This design was run with a modified .lib file in place of the original IHP SG13G2 PDK's. Gate delays, capacitances and power were changed (see the excerpt below), so these are not the results of the original IHP SG13G2. The PDK's .lef, .gds and wire RC files are unchanged.

==> config.mk <==
export PLATFORM = ihp-sg13g2
export DESIGN_NAME = mem_dma
export DESIGN_NICKNAME = d
export VERILOG_FILES = /design/src/rtl/mem_dma.sv
export SDC_FILE = /design/constraint.sdc
export NUM_CORES = 1
export LEC_CHECK = 0
export BUFFER_PORTS_ARGS = -buffer_cell sg13g2_buf_2
export CAP_MARGIN = 10
export CORE_ASPECT_RATIO = 0.9
export CORE_MARGIN = 35
export CORE_UTILIZATION = 55
export CTS_CLUSTER_SIZE = 6
export DETAILED_ROUTE_END_ITERATION = 6
export LIB_FILES = /design/modified/sg13g2_stdcell_typ_1p20V_25C.lib
export PLACE_DENSITY = 0.8
export SLEW_MARGIN = 20
export SYNTH_ARGS = -nofsm -noshare
export SYNTH_HDL_FRONTEND = slang
export SYNTH_SLANG_ARGS = --single-unit
==> constraint.sdc <==
create_clock -name clk -period 1.8 [get_ports clk]
set_input_delay 0.18 -clock clk [delete_from_list [all_inputs] [get_ports clk]]
set_output_delay 0.18 -clock clk [all_outputs]
set_load 0.005 [all_outputs]
==> src/rtl/mem_dma.sv <==
// mem_dma: block copy/fill engine mastering a single-port synchronous RAM
module mem_dma #(
  parameter int WIDTH = 8,
  parameter int ADDR_SIZE = 10
) (
  input  logic                 clk,
  input  logic                 reset,
  input  logic                 start,
  input  logic                 mode,
  input  logic [ADDR_SIZE-1:0] src,
  input  logic [ADDR_SIZE-1:0] dst,
  input  logic [ADDR_SIZE:0]   len,
  input  logic [WIDTH-1:0]     fill_val,
  output logic                 busy,
  output logic                 done,
  output logic                 m_cs,
  output logic                 m_wen,
  output logic [ADDR_SIZE-1:0] m_addr,
  output logic [WIDTH-1:0]     m_din,
  input  logic [WIDTH-1:0]     m_dout
);
  typedef enum logic [1:0] {IDLE, RD, WR, DONE} state_t;
  state_t               state;
  logic [ADDR_SIZE-1:0] src_ptr, dst_ptr;
  logic [ADDR_SIZE:0]   count;
  logic                 mode_r;
  logic [WIDTH-1:0]     fill_r;
  // Sequencer: latch operands at start, then alternate RD/WR (copy) or stream WR (fill)
  always_ff @(posedge clk) begin
    if (reset) begin
      state   <= IDLE;
      src_ptr <= '0;
      dst_ptr <= '0;
      count   <= '0;
      mode_r  <= 1'b0;
      fill_r  <= '0;
    end else begin
      case (state)
        IDLE: if (start) begin
          mode_r  <= mode;
          fill_r  <= fill_val;
          src_ptr <= src;
          dst_ptr <= dst;
          count   <= len;
          state   <= (len == '0) ? DONE : (mode ? WR : RD);
        end
        RD: state <= WR;
        WR: begin
          src_ptr <= src_ptr + ADDR_SIZE'(1);
          dst_ptr <= dst_ptr + ADDR_SIZE'(1);
          count   <= count - (ADDR_SIZE+1)'(1);
          state   <= (count == (ADDR_SIZE+1)'(1)) ? DONE : (mode_r ? WR : RD);
        end
        DONE: state <= IDLE;
        default: state <= IDLE;
      endcase
    end
  end
  // Memory port decodes from registered state only; copy data comes straight from the RAM's registered output
  always_comb begin
    busy   = state != IDLE;
    done   = state == DONE;
    m_cs   = (state == RD) || (state == WR);
    m_wen  = state == WR;
    m_addr = (state == RD) ? src_ptr : (state == WR) ? dst_ptr : '0;
    m_din  = (state == WR) ? (mode_r ? fill_r : m_dout) : '0;
  end
endmodule

==> ihp-sg13g2_excerpts/config.mk <==
# From ihp-sg13g2/config.mk (excerpt)
# The design's config.mk overrides what is set with ?=.
export DONT_USE_CELLS += \
sg13g2_lgcp_1 \
sg13g2_sighold \
sg13g2_slgcp_1 \
sg13g2_dfrbp_2
export IO_PLACER_V ?= Metal2
export IO_PLACER_H ?= Metal3
export MIN_ROUTING_LAYER    ?= Metal2
export MAX_ROUTING_LAYER    ?= Metal5
==> ihp-sg13g2_excerpts/tech.lef <==
# From ihp-sg13g2/lef/sg13g2_tech.lef (excerpt)
LAYER Metal1
  TYPE ROUTING ;
  DIRECTION HORIZONTAL ;
  PITCH 0.42 ;
  WIDTH 0.16 ;
END Metal1
LAYER Metal2
  TYPE ROUTING ;
  DIRECTION VERTICAL ;
  PITCH 0.48 ;
  WIDTH 0.20 ;
END Metal2
LAYER Metal3
  TYPE ROUTING ;
  DIRECTION HORIZONTAL ;
  PITCH 0.42 ;
  WIDTH 0.20 ;
END Metal3
LAYER Metal4
  TYPE ROUTING ;
  DIRECTION VERTICAL ;
  PITCH 0.48 ;
  WIDTH 0.20 ;
END Metal4
LAYER Metal5
  TYPE ROUTING ;
  DIRECTION HORIZONTAL ;
  PITCH 0.42 ;
  WIDTH 0.20 ;
END Metal5
# From ihp-sg13g2/lef/sg13g2_stdcell.lef (excerpt)
SITE CoreSite
  CLASS CORE ;
  SIZE 0.48 BY 3.78 ;
END CoreSite
==> ihp-sg13g2_excerpts/setRC.tcl <==
# From ihp-sg13g2/setRC.tcl (excerpt)
# kohm/um and pF/um, for estimates until the routed wires are extracted.
set_layer_rc -layer Metal2 -resistance 2.53519E-03 -capacitance 1.69121E-04
set_layer_rc -layer Metal3 -resistance 1.54329E-03 -capacitance 1.82832E-04
set_layer_rc -layer Metal4 -resistance 6.31424E-04 -capacitance 1.66454E-04
set_layer_rc -layer Metal5 -resistance 6.84051E-04 -capacitance 8.57431E-05
set_wire_rc -signal -resistance 2.07259E-03 -capacitance 1.73072E-04
set_wire_rc -clock -resistance 2.48603E-03 -capacitance 1.44812E-04
==> ihp-sg13g2_excerpts/modified/cells.lib <==
/* modified .lib: these are not the original PDK's values */
/* An excerpt, not the whole library; the values are the modified ones that the flow read. It holds,
   for a selection of cell families, the type with the most total area after synthesis of the first
   run. Some cells of the worst setup path after layout of the first run are included. Some of that
   path's arcs have their delay table, with only the index points near the path's slews and loads.
   Where several tables fit an arc's edges, the slowest sets its delay; tables that set no delay on
   this path are left out. Further tables are examples, with their first few index points only.
   Everything else is left out. */
/* /design/modified/sg13g2_stdcell_typ_1p20V_25C.lib (modified) */
library (sg13g2_stdcell_typ_1p20V_25C) {
  delay_model : table_lookup;
  capacitive_load_unit (1,pf);
  leakage_power_unit : "1pW";
  time_unit : "1ns";
  voltage_unit : "1V";
  nom_voltage : 1.2;
  power_lut_template (POWER_7x7ds1) {
    variable_1 : input_transition_time;
    variable_2 : total_output_net_capacitance;
  }
  lu_table_template (TIMING_DELAY_7x7ds1) {
    variable_1 : input_net_transition;
    variable_2 : total_output_net_capacitance;
  }
  power_lut_template (passive_POWER_7x1ds1) {
    variable_1 : input_transition_time;
  }
  cell (sg13g2_a21oi_1) {
    area : 9.072;
    cell_leakage_power : 68.6862;
    pin (Y) {
      direction : "output";
      function : "!((A1*A2)+B1)";
      timing () {
        related_pin : "A1";
        timing_sense : negative_unate;
        timing_type : combinational;
        cell_rise (TIMING_DELAY_7x7ds1) {
          index_1 ("0.0186, 0.0966, 0.174");
          index_2 ("0.001, 0.0234");
          values ( \
            "0.0408119, 0.155472", \
            "0.0632036, 0.183711", \
            "0.0754608, 0.207453" \
          );
        }
      }
      internal_power () {
        related_pin : "B1";
        rise_power (POWER_7x7ds1) {
          index_1 ("0.0186, 0.0966");
          index_2 ("0.001, 0.0234, 0.039");
          values ( \
            "0.00257959, 0.00309428, 0.0030468", \
            "0.00251122, 0.00280801, 0.00286326" \
          );
        }
      }
    }
    pin (A1) {
      direction : "input";
      capacitance : 0.00364684;
    }
    pin (A2) {
      direction : "input";
      capacitance : 0.00368988;
    }
    pin (B1) {
      direction : "input";
      capacitance : 0.00348273;
    }
  }
  cell (sg13g2_and3_1) {
    area : 12.7008;
    cell_leakage_power : 64.5313;
    pin (X) {
      direction : "output";
      function : "(A*B*C)";
      timing () {
        related_pin : "A";
        timing_sense : positive_unate;
        timing_type : combinational;
        cell_rise (TIMING_DELAY_7x7ds1) {
          index_1 ("0.0186, 0.0966");
          index_2 ("0.001, 0.0234");
          values ( \
            "0.0773143, 0.142337", \
            "0.104662, 0.170123" \
          );
        }
      }
    }
    pin (A) {
      direction : "input";
      capacitance : 0.00271322;
    }
    pin (B) {
      direction : "input";
      capacitance : 0.00269042;
    }
    pin (C) {
      direction : "input";
      capacitance : 0.00269905;
    }
  }
  cell (sg13g2_buf_1) {
    area : 7.2576;
    cell_leakage_power : 76.1187;
    pin (X) {
      direction : "output";
      function : "A";
      timing () {
        related_pin : "A";
        timing_sense : positive_unate;
        timing_type : combinational;
        cell_fall (TIMING_DELAY_7x7ds1) {
          index_1 ("0.0186, 0.0966, 0.174");
          index_2 ("0.001, 0.0234, 0.039, 0.0648");
          values ( \
            "0.063238, 0.129469, 0.171329, 0.240202", \
            "0.102578, 0.170563, 0.212502, 0.28143", \
            "0.126505, 0.196157, 0.238226, 0.307338" \
          );
        }
      }
    }
    pin (A) {
      direction : "input";
      capacitance : 0.00205968;
    }
  }
  cell (sg13g2_dfrbpq_1) {
    area : 48.9888;
    cell_leakage_power : 316.52;
    pin (Q) {
      direction : "output";
      function : "IQ";
      timing () {
        related_pin : "CLK";
        timing_sense : non_unate;
        timing_type : rising_edge;
        cell_fall (TIMING_DELAY_7x7ds1) {
          index_1 ("0.0186, 0.0966");
          index_2 ("0.001, 0.0234, 0.039");
          values ( \
            "0.121885, 0.165203, 0.192547", \
            "0.151596, 0.195014, 0.222466" \
          );
        }
      }
    }
    pin (CLK) {
      direction : "input";
      capacitance : 0.00238192;
      internal_power () {
        rise_power (passive_POWER_7x1ds1) {
          index_1 ("0.0186, 0.0966, 0.174");
          values ( \
            "0.0180063, 0.0173766, 0.0174196" \
          );
        }
      }
    }
    pin (D) {
      direction : "input";
      capacitance : 0.00122087;
    }
    pin (RESET_B) {
      direction : "input";
      capacitance : 0.00437453;
    }
    ff (IQ,IQN) {
      clear : "RESET_B'";
      clocked_on : "CLK";
      next_state : "D";
    }
  }
  cell (sg13g2_inv_1) {
    area : 5.4432;
    cell_leakage_power : 32.1316;
    pin (Y) {
      direction : "output";
      function : "!(A)";
      timing () {
        related_pin : "A";
        timing_sense : negative_unate;
        timing_type : combinational;
        cell_rise (TIMING_DELAY_7x7ds1) {
          index_1 ("0.0966, 0.174");
          index_2 ("0.001, 0.0234");
          values ( \
            "0.0294767, 0.0942605", \
            "0.0365999, 0.119162" \
          );
        }
      }
    }
    pin (A) {
      direction : "input";
      capacitance : 0.00232263;
    }
  }
  cell (sg13g2_mux2_1) {
    area : 18.144;
    cell_leakage_power : 157.657;
    pin (X) {
      direction : "output";
      function : "(!S*A0)+(S*A1)";
      timing () {
        related_pin : "A0";
        timing_sense : positive_unate;
        timing_type : combinational;
        cell_rise (TIMING_DELAY_7x7ds1) {
          index_1 ("0.0186, 0.0966, 0.174");
          index_2 ("0.001, 0.0234");
          values ( \
            "0.0816506, 0.154637", \
            "0.118354, 0.191684", \
            "0.14333, 0.217583" \
          );
        }
      }
    }
    pin (A0) {
      direction : "input";
      capacitance : 0.00222444;
    }
    pin (A1) {
      direction : "input";
      capacitance : 0.00230769;
    }
    pin (S) {
      direction : "input";
      capacitance : 0.00404025;
    }
  }
  cell (sg13g2_nand2_1) {
    area : 7.2576;
    cell_leakage_power : 56.0595;
    pin (Y) {
      direction : "output";
      function : "!(A*B)";
      internal_power () {
        related_pin : "B";
        rise_power (POWER_7x7ds1) {
          index_1 ("0.0186, 0.0966, 0.174");
          index_2 ("0.001, 0.0234");
          values ( \
            "0.00368285, 0.0039614", \
            "0.00339483, 0.00370439", \
            "0.00361448, 0.00358796" \
          );
        }
      }
    }
    pin (A) {
      direction : "input";
      capacitance : 0.00230874;
    }
    pin (B) {
      direction : "input";
      capacitance : 0.0023825;
    }
  }
  cell (sg13g2_nand3_1) {
    area : 9.072;
    pin (Y) {
      direction : "output";
      function : "!(A*B*C)";
      timing () {
        related_pin : "C";
        timing_sense : negative_unate;
        timing_type : combinational;
        cell_fall (TIMING_DELAY_7x7ds1) {
          index_1 ("0.0966, 0.174, 0.3294");
          index_2 ("0.001, 0.0234");
          values ( \
            "0.0911822, 0.246139", \
            "0.109878, 0.275201", \
            "0.135574, 0.324972" \
          );
        }
      }
    }
    pin (A) {
      direction : "input";
      capacitance : 0.00230382;
    }
    pin (B) {
      direction : "input";
      capacitance : 0.00240759;
    }
    pin (C) {
      direction : "input";
      capacitance : 0.00238334;
    }
  }
  cell (sg13g2_nor3_1) {
    area : 9.072;
    cell_leakage_power : 51.3454;
    pin (Y) {
      direction : "output";
      function : "!(A+B+C)";
      timing () {
        related_pin : "A";
        timing_sense : negative_unate;
        timing_type : combinational;
        cell_rise (TIMING_DELAY_7x7ds1) {
          index_1 ("0.0186, 0.0966, 0.174");
          index_2 ("0.001, 0.0234");
          values ( \
            "0.0721606, 0.259066", \
            "0.0961996, 0.284805", \
            "0.110799, 0.305202" \
          );
        }
      }
    }
    pin (A) {
      direction : "input";
      capacitance : 0.00283032;
    }
    pin (B) {
      direction : "input";
      capacitance : 0.00284092;
    }
    pin (C) {
      direction : "input";
      capacitance : 0.00272483;
    }
  }
  cell (sg13g2_o21ai_1) {
    area : 9.072;
    cell_leakage_power : 58.2544;
    pin (Y) {
      direction : "output";
      function : "!((A1+A2)*B1)";
      timing () {
        related_pin : "B1";
        timing_sense : negative_unate;
        timing_type : combinational;
        when : "(!A1 * A2)";
        cell_rise (TIMING_DELAY_7x7ds1) {
          index_1 ("0.0186, 0.0966, 0.174");
          index_2 ("0.001, 0.0234");
          values ( \
            "0.0340747, 0.135022", \
            "0.0649896, 0.191433", \
            "0.081266, 0.238485" \
          );
        }
      }
    }
    pin (A1) {
      direction : "input";
      capacitance : 0.00387728;
    }
    pin (A2) {
      direction : "input";
      capacitance : 0.00384169;
    }
    pin (B1) {
      direction : "input";
      capacitance : 0.00369107;
    }
  }
  cell (sg13g2_or4_1) {
    area : 14.5152;
    cell_leakage_power : 57.0901;
    pin (X) {
      direction : "output";
      function : "(A+B+C+D)";
      timing () {
        related_pin : "A";
        timing_sense : positive_unate;
        timing_type : combinational;
        cell_rise (TIMING_DELAY_7x7ds1) {
          index_1 ("0.0186, 0.0966, 0.174");
          index_2 ("0.001, 0.0234, 0.039");
          values ( \
            "0.0560665, 0.113869, 0.150542", \
            "0.0918229, 0.149498, 0.186184", \
            "0.116531, 0.175231, 0.211784" \
          );
        }
      }
    }
    pin (A) {
      direction : "input";
      capacitance : 0.00279488;
    }
    pin (B) {
      direction : "input";
      capacitance : 0.00269692;
    }
    pin (C) {
      direction : "input";
      capacitance : 0.00266154;
    }
    pin (D) {
      direction : "input";
      capacitance : 0.00257287;
    }
  }
  cell (sg13g2_tiehi) {
    area : 7.2576;
    cell_leakage_power : 29.6137;
    pin (L_HI) {
      direction : "output";
      function : "1";
    }
  }
  cell (sg13g2_xnor2_1) {
    area : 14.5152;
    cell_leakage_power : 89.5928;
    pin (Y) {
      direction : "output";
      function : "!(A^B)";
      timing () {
        related_pin : "A";
        timing_sense : non_unate;
        timing_type : combinational;
        cell_rise (TIMING_DELAY_7x7ds1) {
          index_1 ("0.0186, 0.0966");
          index_2 ("0.001, 0.0234, 0.039");
          values ( \
            "0.0723468, 0.247932, 0.367542", \
            "0.108977, 0.290715, 0.410809" \
          );
        }
      }
    }
    pin (A) {
      direction : "input";
      capacitance : 0.00584666;
    }
    pin (B) {
      direction : "input";
      capacitance : 0.00529184;
    }
  }
}
The following results are with the modified .lib, not the original.
* Word-level counts from Yosys, hierarchy flattened
Cells that the tools add are included.
** Operators by class
- Muxes and demuxes :: 16
- Add/subtract/negate cells :: 3
- Equal/unequal tests :: 5
- Reductions and logical operators :: 7
** Operators by type and width (number)
- $mux W10 :: 4
- $pmux W10 S2 :: 2
- $pmux W11 S2 :: 1
- $add A10 B1 Y10 const B :: 2
- $mux W8 :: 2
- $eq A11 B1 Y1 const B :: 1
- $logic_not A11 Y1 :: 1
- $mux W11 :: 1
- $sub A11 B1 Y11 const B :: 1
- $mux W2 :: 5
- $pmux W2 S4 :: 1
- $eq A2 B2 Y1 const B :: 2
- $reduce_and A2 Y1 :: 2
- $reduce_bool A2 Y1 :: 2
- $eq A2 B1 Y1 const B :: 1
- $logic_not A2 Y1 :: 1
- $ne A2 B2 Y1 const B :: 1
- $logic_or A1 B1 Y1 :: 1
** Storage, ports and cells
- Bits of input ports :: 51
- Output and inout bits :: 22
- Register bits :: 42

* Logic depth before layout (Yosys ltp)
Gate-level depths: netlist of the first run.
- Depth in word-level cells :: 4
- Mapped depth :: 8
- Depth with buffers taken out :: 5

* Worst setup path after synthesis of the first run
OpenSTA, ideal clock, no wires.
- Kind :: register to register
- From :: reg state[0]
- To :: reg src_ptr[5]
- Path slack :: 0.835 ns
- Period minus slack after synthesis :: 0.965 ns
- Cell stages (with the launch flop) :: 9
- Data required time :: 1.700 ns
- Data arrival time :: 0.865 ns
- Library setup time :: 0.100 ns
- Buffers on the path :: 3
- Cell sequence :: dfrbpq_1 buf_8 nand2b_1 buf_4 inv_4 buf_8 nand4_1 and3_1 nor3_2
** Between the ends
- Word-level cells in the longest chain between the ends :: 3
- Elaborated cells between the ends (all ways) :: 6
- Classes of those cells :: eq/ne: 2; mux: 1; reduce/logical: 3
** RTL lines
- from (decl) :: line 23 : state_t state;
- from (signal assigned) :: line 45 : state <= (len == '0) ? DONE : (mode ? WR : RD);
- from (signal assigned) :: line 52 : state <= (count == (ADDR_SIZE+1)'(1)) ? DONE : (mode_r ? WR : RD);
- $eq A2 B2 Y1 / $logic_not A2 Y1 (equally long branches) :: line 38 : case (state)
- $reduce_bool A2 Y1 (no line) / $ne A2 B2 Y1 (equally long branches)
- $reduce_and A2 Y1 (no line)
- to (signal assigned) :: line 42 : src_ptr <= src;
- to (signal assigned) :: line 49 : src_ptr <= src_ptr + ADDR_SIZE'(1);
- to (decl) :: line 24 : logic [ADDR_SIZE-1:0] src_ptr, dst_ptr;
Several ways; a longest one is shown, not always the timed one.
A chain may end at the register's enable or synchronous reset.

* Final worst setup path of the first run
- From :: reg state[1]
- To :: out m_addr[9]
** Between the ends
- Word-level cells in the longest chain between the ends :: 3
- Elaborated cells between the ends (all ways) :: 4
- Classes of those cells :: eq/ne: 2; mux: 2
** RTL lines
- $eq A2 B2 Y1 :: line 65 : m_addr = (state == RD) ? src_ptr : (state == WR) ? dst_ptr : '0;
- $mux W10 :: line 65
- $mux W10 (*) :: line 65
- to (decl) :: line 18 : output logic [ADDR_SIZE-1:0] m_addr,
Mark *: on every way between the ends. The rest lies on a longest branch, timed or not.

* The excerpt's cells in the synthesized netlist of the first run
** Instances and area
- dfrbpq_1 :: number 42, area 2057.5 um^2
- nand2_1 :: number 44, area 319.3 um^2
- a21oi_1 :: number 35, area 317.5 um^2
- o21ai_1 :: number 27, area 244.9 um^2
- nor3_1 :: number 23, area 208.7 um^2
- inv_1 :: number 26, area 141.5 um^2
- and3_1 :: number 7, area 88.9 um^2
- buf_1 :: number 12, area 87.1 um^2
- nand3_1 :: number 9, area 81.6 um^2
- mux2_1 :: number 4, area 72.6 um^2
- or4_1 :: number 2, area 29.0 um^2
- xnor2_1 :: number 2, area 29.0 um^2
- tiehi :: number 1, area 7.3 um^2
- types not in the excerpt (21) :: number 124, area 1358.4 um^2
- total :: number 358, area 5043.5 um^2

* Slew, load and delay along the final worst setup path of the first run
Extracted parasitics: loads include the wires, and delays are computed at the effective capacitance, not at the whole load.
** Start of the path
- Kind :: register to output
- Clock arrival at the launching flip-flop :: 0.2752 ns
** Arc by arc
- dfrbpq_1 :: pins CLK -> Q, edge in and out rise -> fall, wire delay to the input 0.0000 ns, input slew 0.0544 ns, fanout 7, output load 0.0296 pF, cell delay 0.1894 ns
- buf_1 :: pins A -> X, edge in and out fall -> fall, wire delay to the input 0.0005 ns, input slew 0.0760 ns, fanout 7, output load 0.0269 pF, cell delay 0.1689 ns
- buf_1 :: pins A -> X, edge in and out fall -> fall, wire delay to the input 0.0002 ns, input slew 0.1075 ns, fanout 6, output load 0.0256 pF, cell delay 0.1798 ns
- inv_1 :: pins A -> Y, edge in and out fall -> rise, wire delay to the input 0.0003 ns, input slew 0.1030 ns, fanout 3, output load 0.0135 pF, cell delay 0.0671 ns
- buf_1 :: pins A -> X, edge in and out rise -> rise, wire delay to the input 0.0001 ns, input slew 0.0563 ns, fanout 7, output load 0.0289 pF, cell delay 0.1761 ns
- nand3_1 :: pins C -> Y, edge in and out rise -> fall, wire delay to the input 0.0005 ns, input slew 0.1483 ns, fanout 1, output load 0.0042 pF, cell delay 0.1269 ns
- o21ai_1 :: pins B1 -> Y, edge in and out fall -> rise, wire delay to the input 0.0000 ns, input slew 0.0994 ns, fanout 1, output load 0.0029 pF, cell delay 0.0762 ns
- buf_2 :: pins A -> X, edge in and out rise -> rise, wire delay to the input 0.0000 ns, input slew 0.1034 ns, fanout 1, output load 0.0092 pF, cell delay 0.1301 ns
** At the end point
- Data arrival time :: 1.3916 ns
- Data required time :: 1.6200 ns
- Path slack :: 0.2284 ns

The following results are with the modified .lib, not the original.
==> results of run 1 <==
## logic make-up (layout without fill, tap and decap cells)
family,after synthesis,after routing,share of synthesized area (%)
XOR/XNOR,3,3,0.863
flip-flops,42,42,40.8
AO/OA/AOI/OAI,101,101,21.1
buffers and inverters,54,150,8.45
AND/OR/NAND/NOR,153,153,27.2
other,1,42,0.144
multiplexers,4,4,1.44
## cell usage after synthesis
cell type | instances | area [sq um]
nor2b_1 | 3 | 27.2
buf_1 | 12 | 87.1
mux2_1 | 4 | 72.6
nand3_1 | 9 | 81.6
buf_2 | 9 | 81.6
nand2b_1 | 4 | 36.3
a21o_1 | 4 | 50.8
buf_4 | 4 | 58.1
buf_8 | 2 | 47.2
inv_1 | 26 | 142
and2_1 | 5 | 45.4
nand4_1 | 6 | 65.3
inv_4 | 1 | 10.9
nor4_1 | 8 | 87.1
and3_1 | 7 | 88.9
and4_1 | 1 | 14.5
nor2_2 | 2 | 21.8
nor3_2 | 1 | 16.3
xor2_1 | 1 | 14.5
a22oi_1 | 15 | 163
or3_1 | 2 | 25.4
dfrbpq_1 | 42 | 2060
nor2_1 | 28 | 203
a21oi_1 | 35 | 318
nor4_2 | 1 | 21.8
xnor2_1 | 2 | 29.0
nand3b_1 | 4 | 50.8
o21ai_1 | 27 | 245
nand2_1 | 44 | 319
or4_1 | 2 | 29.0
nor3_1 | 23 | 209
tiehi | 1 | 7.26
or2_1 | 3 | 27.2
a221oi_1 | 20 | 290
## flip-flops by register name, indices dropped and copies added (netlist names)
| register | count |
|---|---|
| src_ptr | 10 |
| state | 2 |
| mode_r | 1 |
| dst_ptr | 10 |
| fill_r | 8 |
| count | 11 |
## worst max-delay path: stages (launching register included)
cell and delay, ns:
dfrbpq_1 0.19, buf_1 0.17, buf_1 0.18, inv_1 0.07, buf_1 0.18, nand3_1 0.13
o21ai_1 0.08, buf_2 0.13
## layout by cell type, fill, tap and decap left out, types with 3 or more instances in the layout
cell	n
o21ai_1	27
nand2_1	44
nor4_1	8
buf_2	80
nand3b_1	4
nor3_1	23
and3_1	7
a221oi_1	20
nor2_1	28
nor2b_1	3
mux2_1	4
and2_1	5
a22oi_1	15
a21oi_1	35
a21o_1	4
nand2b_1	4
inv_1	26
tiehi	42
buf_4	9
or2_1	3
buf_1	34
nand3_1	9
nand4_1	6
dfrbpq_1	42
## metrics by stage
step	cell area, sq um	util (%)	total power [uW]
5_1_grt	6170	70.4	3360
4_1_cts	6170	70.4	3270
3_5_place_dp	5990	68.3	2800
3_3_place_gp	5990	68.3	2790
2_1_floorplan	5340	-	2650
6_report	6170	70.4	3270
## power by group
group / internal [uW] / switching [uW]
Sequential: 2240 / 66.7
Clock: 276 / 213
Combinational: 229 / 249
## path summary, 6_finish.rpt
kind | from | endpoint | slack (ns)
max | state[1] | m_addr[9] | 0.23
min | reset | fill_r[6] | 0.04
max reg2reg | state[1] | dst_ptr[3] | 0.50
min reg2reg | fill_r[7] | fill_r[7] | 0.25
## routing by layer
metal	GRT usage (%)	share of wire (%)	vias up	wire length, microns
Metal1	-	-	1540	-
Metal2	16.5	51	1400	6930
Metal3	10.2	44	149	6040
Metal4	0	4.6	2	628
Metal5	0	0.015	-	2
## area by class of cell
type | count | area share, %
tie | 42 | 4.94
inverter | 27 | 2.47
timing repair buffer | 108 | 14.9
multi-input combinational | 261 | 41.4
sequential | 42 | 33.3
clock buffer | 15 | 3.00
==> metrics.cfg, run 1 <==
[timing]
hold_viol_final=0
worst_pin_slew_ns=0.324
setup_violations=0
max_clock_freq_mhz=636
hold_ws_ns=0.0389
setup_slack_ns=0.228
period_minus_slack_ns=1.57
finalCritPeriodShare_pct=87.3
drv_fanout=0
fin_skew_ns=0.0111
maxSlewHeadroom_pct=87.1
setup-tns-final_ns=0
slew_violations=0
rsz0062_at_grt=no

[die]
dieArea_sq_mm=0.0275
initial_utilization_pct=57.6
fp-row-count=23
fp.dieH_microns=161
die_w_microns=171
taps=0
coreArea_sq_mm=0.00876
design.portCount=73

[finish]
fill_cells=459
nets=542
multi_input_area_sq_mm=0.00255
syn_to_final_growth_pct=22.3
drive_gt1_share_pct=19.0
num_antenna_cells=0
instances_no_fill=495
seq_area_sq_mm=0.00206

[pwr]
p_leak_uw=0.103
peakVddDrop_mv=10.1
powerDensity_mw_per_mm2=531

[clock_tree]
cts_htree_levels=3
clk_pin_slew_worst_paths_ns=0.06
clock-root-buffer=buf_4
postCtsSetupRepairBufs=0
ctsResizeCount=0
cts_hold_buf=0
cts_tree=built
clk_latency_ns=0.28
cts_max_path_buffers=2
numCtsBuffers=9
clkSinkCount=42

[worst_setup_path]
crit_fanout=7
critPathRequiredTime_ns=1.62
r2r_cells=7
critPathLaunchType=register
crit_type=register to output port
cp_data_arrival_time_ns=1.39
critPathCaptureType=output port

[global_route]
grt_pass1_vias=2951
grt_usage_pct=6.54
antenna_found_initial=0
grt_pass1_wl_microns=20300
grt_overflow_total=0
grt_max_degree=9

[place]
place_inst=480
pre_cts_slack_ns=0.514
port_buffers=72
gp_congestion=0.531
dpl.hpwl_microns=11000

[synthesis]
netlist_area_sq_mm=0.00504
ys_warn_count=1
ys_seq_area_share_pct=40.8
synthCells=358
ys_types=34
ys_seq_elements=42
avgSynthCellArea_sq_um=14.1

[detailed_routing]
vias=3091
drc_errors=0
drt_iter0_drc=235
wire_per_inst_microns=27.5
route.antenna.remaining_nets=0
avgViaCountPerCell=6.24
first_pass_iters=5
drt_wl_total_microns=13600

[worst_hold_path]
min_path_type=input port to register
holdPathStages=2

[run_status]
status=complete, no violations

[flow_run]
maxCapViolCount=0

(Power assumes the default switching activity.)
==> inputs of run 2 (changes only) <==
- CORE_UTILIZATION: 55 -> 59
- PLACE_DENSITY: 0.8 -> 0.85
The following results are with the modified .lib, not the original.
==> run 2 against run 1 <==
Compared with the run above:
- clock skew down 0.0053 ns
- critical endpoint is now m_addr[7]
- non-clock buffer count decreased by 2
- global-route usage barely moved
- sequential share of layout area is 0.098 points higher
- highest routed layer unchanged
- first-iteration DRC count up 0.43%
- final area is 0.29% lower
- largest cell class unchanged
==> metrics.cfg, run 2 (synthesized netlist as in run 1, its figures left out) <==
[run_status]
status=complete, no violations

[global_route]
grt_pass1_wl_microns=19600
grt_pass1_vias=3009
antenna_found_initial=0
grt_overflow_total=0
grt_usage_pct=6.53
grt_max_degree=9

[clock_tree]
numCtsBuffers=9
cts_hold_buf=0
postCtsSetupRepairBufs=0
cts_max_path_buffers=2
ctsResizeCount=0
clk_pin_slew_worst_paths_ns=0.06
clkSinkCount=42
clk_latency_ns=0.28
clock-root-buffer=buf_4
cts_htree_levels=3
cts_tree=built

[timing]
fin_skew_ns=0.00588
drv_fanout=0
rsz0062_at_grt=no
maxSlewHeadroom_pct=82.4
finalCritPeriodShare_pct=88.3
slew_violations=0
hold_viol_final=0
period_minus_slack_ns=1.59
setup_violations=0
setup-tns-final_ns=0
max_clock_freq_mhz=629
worst_pin_slew_ns=0.442

[detailed_routing]
drt_wl_total_microns=13100
first_pass_iters=4
drt_iter0_drc=236
route.antenna.remaining_nets=0
drc_errors=0
vias=3007
wl_metal4_microns=538
wl_metal2_microns=6600
wire_per_inst_microns=26.6
wl_metal3_microns=5930
avgViaCountPerCell=6.10

[pwr]
peakVddDrop_mv=4.92
p_leak_uw=0.0816
switchingPower_uw=518
p_comb_share_pct=14.4
p_int_uw=2740
powerDensity_mw_per_mm2=530
clockPowerShare_pct=14.8
p_total_uw=3260
swShare_pct=15.9
seqPwrFrac_pct=70.7

[worst_setup_path]
crit_type=register to output port
critPathLaunchType=register
cp_top_family=buffers and inverters
critPathRequiredTime_ns=1.62
crit_buf_inv=5
path_cells=buf_1, inv_1, nor2_1, buf_1, a22oi_1, inv_1, buf_2
max_stage_delay_ns=0.25
critPathCaptureType=output port
crit_fanout=8
cp_data_arrival_time_ns=1.41
crit_slowest_cell=buf_1

[flow_run]
maxCapViolCount=0

[finish]
final_cell_mix=buf_2, nand2_1, dfrbpq_1, tiehi, a21oi_1
regMostFlops=count
reg_top3=count: 11 flops, dst_ptr: 10 flops, src_ptr: 10 flops
syn_to_final_growth_pct=22.0
design_area_sq_mm=0.00615
num_antenna_cells=0
largest_register_ffs=11
nets=540
drive_gt1_share_pct=18.7
multi_input_area_sq_mm=0.00255
final_common_cell=buf_2
seq_area_sq_mm=0.00206
fill_cells=399
fin_util_pct=76.3

[die]
design.portCount=73
taps=0
dieArea_sq_mm=0.0264
coreArea_sq_mm=0.00806
fp.dieH_microns=158
die_w_microns=167
fp-row-count=22
initial_utilization_pct=62.6

[place]
port_buffers=72
postPlaceCellArea_sq_mm=0.00597
gp_congestion=0.547
dpl.hpwl_microns=10700

[worst_hold_path]
min_path_type=input port to register

[run 2: cell count changes in the layout (fill, tap and decap cells not counted), sizes merged]
| cell | before | now |
|---|---|---|
| buf | 123 | 121 |
[run 2: path summary, 6_finish.rpt]
kind               start    endpoint  slack (ns)  cells after the start
max             state[0]   m_addr[7]        0.21                      7
min          fill_val[1]   fill_r[1]        0.07                      3
max reg2reg     state[1]  dst_ptr[8]        0.44                      6
min reg2reg    fill_r[2]   fill_r[2]        0.25                      2
[run 2: final cells by class]
| type | count | share of cell area (%) |
|---|---|---|
| Multi-Input combinational cell | 261 | 41.5 |
| Timing Repair Buffer | 106 | 14.6 |
| Tie cell | 42 | 4.95 |
| Sequential cell | 42 | 33.4 |
| Clock buffer | 15 | 3.01 |
| Inverter | 27 | 2.48 |
[run 2: stage by stage]
stage,hold slack [ns],instances,setup WS (ns)
CTS,0.0568,493,0.206
global placement,0.237,478,0.542
global route,0.0497,493,0.0643
finish,0.0703,493,0.211
floorplan,0.229,399,0.835
detailed placement,0.240,478,0.478
[run 2: layer usage]
metal   vias to the layer above  track usage (%)  share of wire, %
Metal1                     1534                -                 -
Metal2                     1351             16.1                50
Metal3                      118             10.6                45
Metal4                        4           0.0854               4.1
Metal5                        -                0              0.18
[run 2: power groups by stage]
stage	clock network [uW]	logic [uW]	registers, uW
2_1_floorplan	0	342	2310
3_3_place_gp	0	452	2330
3_5_place_dp	0	465	2330
4_1_cts	487	466	2300
5_1_grt	516	514	2310
6_report	483	471	2310
[run 2: worst register-to-register path, delay by kind of cell, from the launching register on]
family	cells	stage delay, ns
and+or+nand+nor	4	0.62
buffers and inverters	2	0.45
DFF	1	0.20
==> inputs of run 3 (changes only) <==
- ABC_AREA: default -> 1
- PLACE_DENSITY: 0.85 -> default
- PLACE_DENSITY_LB_ADDON: default -> 0.1
The following results are with the modified .lib, not the original.
==> run 3 against run 2 <==
Compared with the run above:
- critical path depth is 1 higher
- maximum frequency is 9.0% higher
- wire length is 6.4% lower
- global-route usage is 0.35 points lower
- clock-buffer cell count stayed put
- utilization is 0.79 points lower
- largest cell class unchanged
- die area is 0.53% lower
- register-to-register slack better by 0.13 ns
- sequential share of layout area is 0.35 points higher
- critical endpoint is now m_din[3]
- clock power is 3% lower
==> metrics.cfg, run 3 <==
[clock_tree]
cts_tree=built
ctsResizeCount=0
numCtsBuffers=9
clkSinkCount=42
cts_hold_buf=0
postCtsSetupRepairBufs=0
clk_latency_ns=0.28
clock-root-buffer=buf_4
clk_pin_slew_worst_paths_ns=0.05
cts_htree_levels=3
cts_max_path_buffers=2

[detailed_routing]
drc_errors=0
first_pass_iters=4
wire_per_inst_microns=23.5
vias=2859
avgViaCountPerCell=5.47
drt_iter0_drc=241
route.antenna.remaining_nets=0
drt_wl_total_microns=12300

[timing]
max_clock_freq_mhz=686
setup_violations=0
finalCritPeriodShare_pct=81.0
maxSlewHeadroom_pct=89.5
drv_fanout=0
worst_pin_slew_ns=0.262
fin_skew_ns=0.00694
slew_violations=0
period_minus_slack_ns=1.46
hold_viol_final=0
rsz0062_at_grt=no
setup-tns-final_ns=0

[die]
design.portCount=73
dieArea_sq_mm=0.0263
fp.dieH_microns=157
fp-row-count=22
die_w_microns=167
coreArea_sq_mm=0.00806
initial_utilization_pct=62.0
taps=0

[synthesis]
yosys.area_share.simple_pct=27.9
ys_seq_area_share_pct=41.2
yosysTopAreaCellShare_pct=41.2
synth_comb_area_leader=simple AND/OR/NAND/NOR gates
ys.flop_type=dfrbpq_1
ys_types=29
synth_compound_area_share_pct=19.3
yosys-top-cells-area=dfrbpq_1, nor2_1, a21oi_1
synth_largest_area_cell=dfrbpq_1
avgSynthCellArea_sq_um=12.8
netlist_area_sq_mm=0.00500
ys_seq_elements=42
synth_commonest_cells=nor2_1, inv_1, a21oi_1
yosys.area_share.xor_xnor_pct=0.290
ys_warn_count=1
synthMuxAreaShare_pct=0
yosysMostFrequentCell=nor2_1
synthCells=389

[place]
dpl.hpwl_microns=10300
postPlaceCellArea_sq_mm=0.00590
gp_congestion=0.531
port_buffers=72

[finish]
design_area_sq_mm=0.00609
drive_gt1_share_pct=19.5
fill_cells=433
reg_top3=count: 11 flops, dst_ptr: 10 flops, src_ptr: 10 flops
regMostFlops=count
largest_register_ffs=11
multi_input_area_sq_mm=0.00237
nets=570
final_common_cell=buf_2
num_antenna_cells=0
final_cell_mix=buf_2, nor2_1, inv_1, a21oi_1
seq_area_sq_mm=0.00206
syn_to_final_growth_pct=21.9

[worst_setup_path]
max_stage_delay_ns=0.22
crit_slowest_cell=buf_1
crit_type=register to output port
cp_data_arrival_time_ns=1.28
cpMostUsedCell=buf_2
crit_fanout=8
critPathRequiredTime_ns=1.62
critPathCaptureType=output port
critPathLaunchType=register
path_cells=inv_1, nand2_2, inv_4, buf_2, buf_1, o21ai_1, a21oi_1, buf_2

[global_route]
grt_pass1_vias=2837
grt_usage_pct=6.18
grt_pass1_wl_microns=18400
antenna_found_initial=0
grt_max_degree=9
grt_overflow_total=0

[run_status]
status=complete, no violations

[pwr]
peakVddDrop_mv=5.03
p_leak_uw=0.0808
powerDensity_mw_per_mm2=530

[flow_run]
maxCapViolCount=0

[worst_hold_path]
min_path_type=input port to register

## run 3: cell types whose count changed after synthesis, sizes merged, moves of 5 or more
cell / delta
a22oi: -9
o21ai: +11
nor4: -8
nor2b: +8
nand2: -13
and3: -5
nor2: +46
buf: -7
a21oi: +12
inv: +32
a221oi: -13
## run 3: per-stage QoR
step / power, uW / std cells / setup slack, ns / utilization, % / hold WS, ns
after floorplan: 2640 / 430 / 0.879 / - / 0.212
after global placement: 2760 / 508 / 0.614 / 73.2 / 0.222
after detailed placement: 2780 / 508 / 0.565 / 73.2 / 0.227
after CTS: 3230 / 523 / 0.309 / 75.5 / 0.0715
after global routing: 3320 / 523 / 0.187 / 75.5 / 0.0490
final: 3230 / 523 / 0.342 / 75.5 / 0.0888
## run 3: final cells by class
cell class                      count  area share (%)
Clock buffer                       15            3.04
Inverter                           59            5.39
Multi-Input combinational cell    267            38.9
Sequential cell                    42            33.8
Tie cell                           42            5.01
Timing Repair Buffer               98            13.9
## run 3: report_power, final
part	switching [uW]	internal [uW]
Combinational	248	218
Sequential	44.3	2250
Clock	194	275
Total	487	2740
## run 3: cells by family after synthesis
kind of cell | count (synthesis)
and+or+nand+nor | 166
buffers and inverters | 79
DFF | 42
xor gates and xnor gates | 1
other | 1
AOI/OAI and AO/OA | 100
## run 3: path summary, 6_finish.rpt
path	start	endpoint	slack, ns	depth (start not counted)
worst max-delay path	state[0]	m_din[3]	0.34	8
worst min-delay path	mode	mode_r	0.09	3
worst max register to register	state[1]	count[7]	0.57	8
worst min register to register	fill_r[7]	fill_r[7]	0.24	2
## run 3: routing by layer
layer | wire (microns) | global-route usage (%)
Metal4 | 559 | 0
Metal5 | 0 | 0
Metal3 | 4920 | 9.07
Metal2 | 6790 | 16.6
## run 3: critical path, delay by kind of cell, from the launching register on
family          cells  cell delay [ns]
simple gates        1             0.10
buf+inv             5             0.56
compound gates      2             0.19
flops               1             0.15
